===== src/rtl/matrix_scanner.sv =====
`default_nettype none
// ============================================================================
// Module      : matrix_scanner
// Description : Row-multiplexed LED matrix scan driver with frame-boundary
//               shadow latch. Optional macro SCANNER_GHOST_BLANK_EN blanks the
//               columns for the first BLANK cycles of every row slot.
// Revision    : 1.0 - initial release
// ============================================================================
module matrix_scanner #(
  parameter int ROW      = 4,
  parameter int COL      = 4,
  parameter int SCAN_DIV = 1000,
  parameter int BLANK    = 2
) (
  input  logic               clk,
  input  logic               rst_n,
  input  logic [ROW*COL-1:0] frame_in,
  output logic [ROW-1:0]     row_sel,
  output logic [COL-1:0]     col_out,
  output logic               frame_start
);

  localparam int DIV_W = (SCAN_DIV > 2) ? $clog2(SCAN_DIV) : 1;
  localparam int ROW_W = (ROW > 1) ? $clog2(ROW) : 1;
  localparam logic [DIV_W-1:0] C_DIV_LAST  = DIV_W'(SCAN_DIV - 1);
  localparam logic [ROW_W-1:0] C_ROW_LAST  = ROW_W'(ROW - 1);
  localparam logic [DIV_W-1:0] C_BLANK_END = DIV_W'((BLANK > 0) ? BLANK - 1 : 0);

  if (SCAN_DIV < 2) begin : g_bad_scan_div
    $error("matrix_scanner: SCAN_DIV must be >= 2");
  end
  if (BLANK >= SCAN_DIV) begin : g_bad_blank
    $error("matrix_scanner: BLANK must be < SCAN_DIV");
  end

  logic [DIV_W-1:0]   r_div_cnt;
  logic [ROW_W-1:0]   r_row_idx;
  logic [ROW*COL-1:0] r_shadow;
  logic [ROW-1:0]     r_row_sel;
  logic [COL-1:0]     r_col_out;
  logic               r_frame_start;

  logic               w_slot_end;
  logic [ROW_W-1:0]   w_row_next;
  logic               w_wrap;
  logic [ROW-1:0]     w_row_onehot;

  always_comb begin
    w_slot_end   = (r_div_cnt == C_DIV_LAST);
    w_row_next   = (r_row_idx == C_ROW_LAST) ? '0 : r_row_idx + 1'b1;
    w_wrap       = (w_row_next == '0);
    w_row_onehot = ROW'(1) << w_row_next;
  end

  // Reset preloads the terminal count so the first edge is a frame wrap.
  always_ff @(posedge clk or negedge rst_n) begin
    if (!rst_n) begin
      r_div_cnt     <= C_DIV_LAST;
      r_row_idx     <= C_ROW_LAST;
      r_shadow      <= '0;
      r_row_sel     <= '0;
      r_col_out     <= '0;
      r_frame_start <= 1'b0;
    end else if (w_slot_end) begin
      r_div_cnt <= '0;
      r_row_idx <= w_row_next;
      r_row_sel <= w_row_onehot;
      if (w_wrap) begin
        r_shadow      <= frame_in;
        r_frame_start <= 1'b1;
      end else begin
        r_frame_start <= 1'b0;
      end
`ifdef SCANNER_GHOST_BLANK_EN
      if (BLANK > 0) begin
        r_col_out <= '0;
      end else if (w_wrap) begin
        r_col_out <= frame_in[COL-1:0];
      end else begin
        r_col_out <= r_shadow[w_row_next*COL +: COL];
      end
`else
      if (w_wrap) begin
        r_col_out <= frame_in[COL-1:0];
      end else begin
        r_col_out <= r_shadow[w_row_next*COL +: COL];
      end
`endif
    end else begin
      r_div_cnt     <= r_div_cnt + 1'b1;
      r_frame_start <= 1'b0;
`ifdef SCANNER_GHOST_BLANK_EN
      // Shadow already holds this frame, so row 0 reads it here too.
      if (BLANK > 0 && r_div_cnt == C_BLANK_END) begin
        r_col_out <= r_shadow[r_row_idx*COL +: COL];
      end
`endif
    end
  end

  assign row_sel     = r_row_sel;
  assign col_out     = r_col_out;
  assign frame_start = r_frame_start;

endmodule
`default_nettype wire


===== config.mk =====
export PLATFORM = asap7
export DESIGN_NAME = matrix_scanner
export DESIGN_NICKNAME = d
export VERILOG_FILES = /design/src/rtl/matrix_scanner.sv
export SDC_FILE = /design/constraint.sdc
export NUM_CORES = 1
export LEC_CHECK = 0
export BUFFER_PORTS_ARGS = -buffer_cell BUFx2_ASAP7_75t_R
export CORE_ASPECT_RATIO = 0.75
export CORE_MARGIN = 1
export CORE_UTILIZATION = 55
export CORNER = WC
export DETAILED_ROUTE_END_ITERATION = 8
export MAX_ROUTING_LAYER = M5
export PLACE_DENSITY = 0.87
export SLEW_MARGIN = 20
export SYNTH_ARGS = -nofsm -noshare
export SYNTH_HDL_FRONTEND = slang
export SYNTH_SLANG_ARGS = --single-unit

===== constraint.sdc =====
# times in ps, capacitances in fF
create_clock -name clk -period 716 [get_ports clk]
set_input_delay 35.8 -clock clk [delete_from_list [all_inputs] [get_ports clk]]
set_output_delay 35.8 -clock clk [all_outputs]
set_load 5 [all_outputs]

==> impl_metrics.env <==
export IMPL_gr_total_overflow=0
export IMPL_yosysTopAreaCell="DFFASRHQNx1"
export IMPL_final_util_pct=71.11
export IMPL_ys_seq_elements=33
export IMPL_place_detailed_hpwl_um=299.1
export IMPL_cts_htree_levels=2
export IMPL_grt_pass1_vias=1480
export IMPL_grt_total_usage_pct=9.757
export IMPL_fin_crit_sh_pct=68.65
export IMPL_syn_inst=161
export IMPL_ios=27
export IMPL_r2r_slack_ps=224
export IMPL_leakagePower_uw=0.3007
export IMPL_finalClockSkew_ps=7.225
export IMPL_finalHoldViolations=0
export IMPL_path_depth=4
export IMPL_required_ps=762
export IMPL_synth_compound_area_share_pct=15.10
export IMPL_diodes=0
export IMPL_cp_endpoint="col_out[0]"
export IMPL_die_w_um=9.634
export IMPL_synth_top_flop_cell="DFFASRHQNx1"
export IMPL_ys_top_cells_by_area="DFFASRHQNx1 (52%), OR4x1 (7.2%), OA21x2 (5.5%)"
export IMPL_gp_congestion=0.5614
export IMPL_maxSlewViolCount=0
export IMPL_cp_startpoint="r_div_cnt[0]"
export IMPL_maxSlewHeadroom_pct=32.08
export IMPL_slowest_stage="AND4x1"
export IMPL_yosys_area_share_simple_pct=20.74
export IMPL_drive_above_1_share_pct=31.84
export IMPL_wl_per_cell_um=1.589
export IMPL_rsz0062_at_grt="no"
export IMPL_path_class="register to register"
export IMPL_drcViolationCount=0
export IMPL_fmax_ghz=2.034
export IMPL_cts_path_max_buffers=2
export IMPL_worst_path_buf_inv=0
export IMPL_numCtsBuffers=5
export IMPL_synth_top_area_share_pct=52.03
export IMPL_io_buffers=26
export IMPL_cts_sinks=33
export IMPL_critPathLaunchType="register"
export IMPL_drv_cap=0
export IMPL_fin_crit_ps=491.6
export IMPL_dr_first_iter_drc_count=24
export IMPL_yosysWarnings=1
export IMPL_setup_viol=0
export IMPL_final_nets=242
export IMPL_vdd_drop_max_mv=0.7323
export IMPL_synth_distinct_cells=24
export IMPL_worstSkewPairLatency_ps=73
export IMPL_synth_xor_area_share_pct=3.335
export IMPL_cts_root_buffer="BUFx2"
export IMPL_clkTransAtPathRegs_ps=44
export IMPL_fin_setup_tns_ps=0
export IMPL_dieArea_um2=74.43
export IMPL_grt_start_max_net_pins=34
export IMPL_hold_class="primary input to register"
export IMPL_status="finished, final reports clean"
export IMPL_async_flop_share_pct=100.0
export IMPL_r2r_end="col_out[0]"
export IMPL_design_core_area_um2=40.82
export IMPL_crit_path_max_incr_delay_ps=131
export IMPL_path_cells="NOR3x1, AND5x2, AND4x1, AO22x1"
export IMPL_cts_tree="built"
export IMPL_initial_core_util_pct=58.89
export IMPL_powerDensity_nw_per_um2=1759
export IMPL_dr_pass1_iters=3
export IMPL_routed_wl_um=418
export IMPL_yosysSeqAreaShare_pct=52.03
export IMPL_vias=1678
export IMPL_synth_comb_area_leader="simple AND/OR/NAND/NOR gates"
export IMPL_end_kind="register"
export IMPL_syn_to_final_growth_pct=20.74
export IMPL_avgSynthCellArea_um2=0.1493
export IMPL_grt_pass1_wl_um=681
export IMPL_ant_nets=0
export IMPL_worst_pin_slew_ps=217.3
export IMPL_fillers=224
export IMPL_die_h_um=7.726
export IMPL_row_count=20
export IMPL_cp_arrival_ps=538
export IMPL_reg2reg_depth=4
export IMPL_timing_rr_start="r_div_cnt[0]"
export IMPL_crit_fanout=18
export IMPL_syn_cell_area_um2=24.04
export IMPL_vias_per_cell=6.380
export IMPL_synthAdderAreaFrac_pct=0
export IMPL_cpLargestDelayFamily="simple AND/OR/NAND/NOR gates"
## layer usage
| layer | GRT usage, % | wire length, um | vias up |
|---|---|---|---|
| M5 | 2.650 | 13 | 0 |
| M2 | 19.28 | 167 | 909 |
| M4 | 2.999 | 56 | 14 |
| M6 | - | 0 | 0 |
| M3 | 12.40 | 180 | 115 |
| M1 | - | - | 640 |
| M7 | - | 0 | - |
## cells in the final DEF, fill, tap and decap left out, types with 3 or more instances in the layout
master and instances:
OA21x2 13, OAI21x1 3, AND4x1 3, DFFASRHQNx1 33, OR3x1 4, OR4x1 17
INVx1 28, AO21x1 8, AND3x1 8, BUFx2 38, NAND2x1 8, OA211x2 6
TIEHIx1 33, XNOR2x2 3
## worst reg2reg max path, delay by kind of cell, from the launching register on
kind / cells / stage delay, ps
AND/OR/NAND/NOR: 3 / 267
flip-flops: 1 / 128
AO/OA/AOI/OAI: 1 / 71
## sequential cells by signal (all words and copies together), names as in the netlist
name / flops
r_shadow: 12
col_out: 4
row_sel: 4
r_row_idx: 2
frame_start: 1
r_div_cnt: 10
## logic make-up (layout without fill, tap and decap cells)
| group | count (synthesis) | after routing |
|---|---|---|
| buffers and inverters | 39 | 69 |
| AO/OA/AOI/OAI | 34 | 34 |
| flip-flops | 33 | 33 |
| other | 1 | 33 |
| AND/OR/NAND/NOR | 49 | 49 |
| XOR/XNOR | 5 | 5 |
## final cells by class
cell class / instances / area (um^2) / share of cell area [%]
timing repair buffer: 35 / 2.697 / 9.292
inverter: 28 / 1.225 / 4.219
tie: 33 / 1.443 / 4.972
clock buffer: 6 / 0.5686 / 1.959
multi-input combinational: 88 / 9.419 / 32.45
sequential: 33 / 12.51 / 43.09
tap: 40 / 1.166 / 4.018
## how the worst min path moves through the flow
stage / start / to / slack (ps) / cells past startpoint
finish: frame_in[3] / col_out[3] / 14 / 3
global route: frame_in[3] / col_out[3] / 9 / 3
CTS: rst_n / frame_start / 0.06 / 1
detailed placement: frame_in[0] / col_out[0] / 74 / 2
global placement: frame_in[3] / col_out[3] / 75 / 2
floorplan: rst_n / r_div_cnt[0] / -7 / 0
## metrics by stage
step	setup slack [ps]	total power (uW)	hold slack [ps]	cells	area [um^2]
after detailed placement	228.2	28.18	74.28	248	27.66
final	224.4	51.07	13.67	263	29.03
after floorplan	296.4	26.09	-7.042	193	25.44
after global routing	204.6	52.71	9.006	263	29.03
after global placement	238.0	28.19	74.51	248	27.66
after CTS	225.3	50.67	0.05648	258	28.52
## cell usage after synthesis (3+ instances only)
cell type / number
AO21x1: 8
AND4x1: 3
XNOR2x2: 3
OR4x1: 17
INVx1: 28
OR3x1: 4
BUFx3: 3
OA211x2: 6
OA21x2: 13
OAI21x1: 3
NAND2x1: 8
BUFx2: 8
DFFASRHQNx1: 33
AND3x1: 8
## where the power goes
group | total (uW) | internal (uW) | switching, uW
Clock | 22.7 | 10.1 | 12.6
Combinational | 4.10 | 1.62 | 2.25
Sequential | 24.2 | 24.2 | 0
Total | 51.1 | 35.9 | 14.8
## repair_timing
action | CTS | global route
hold buffers | 4 | 3
gates resized for setup | 0 | 0
setup endpoints to repair | 0 | 0
setup buffers | 0 | 0
endpoints found under the hold margin | 4 | 8
Power figures use the tool's default switching activity.
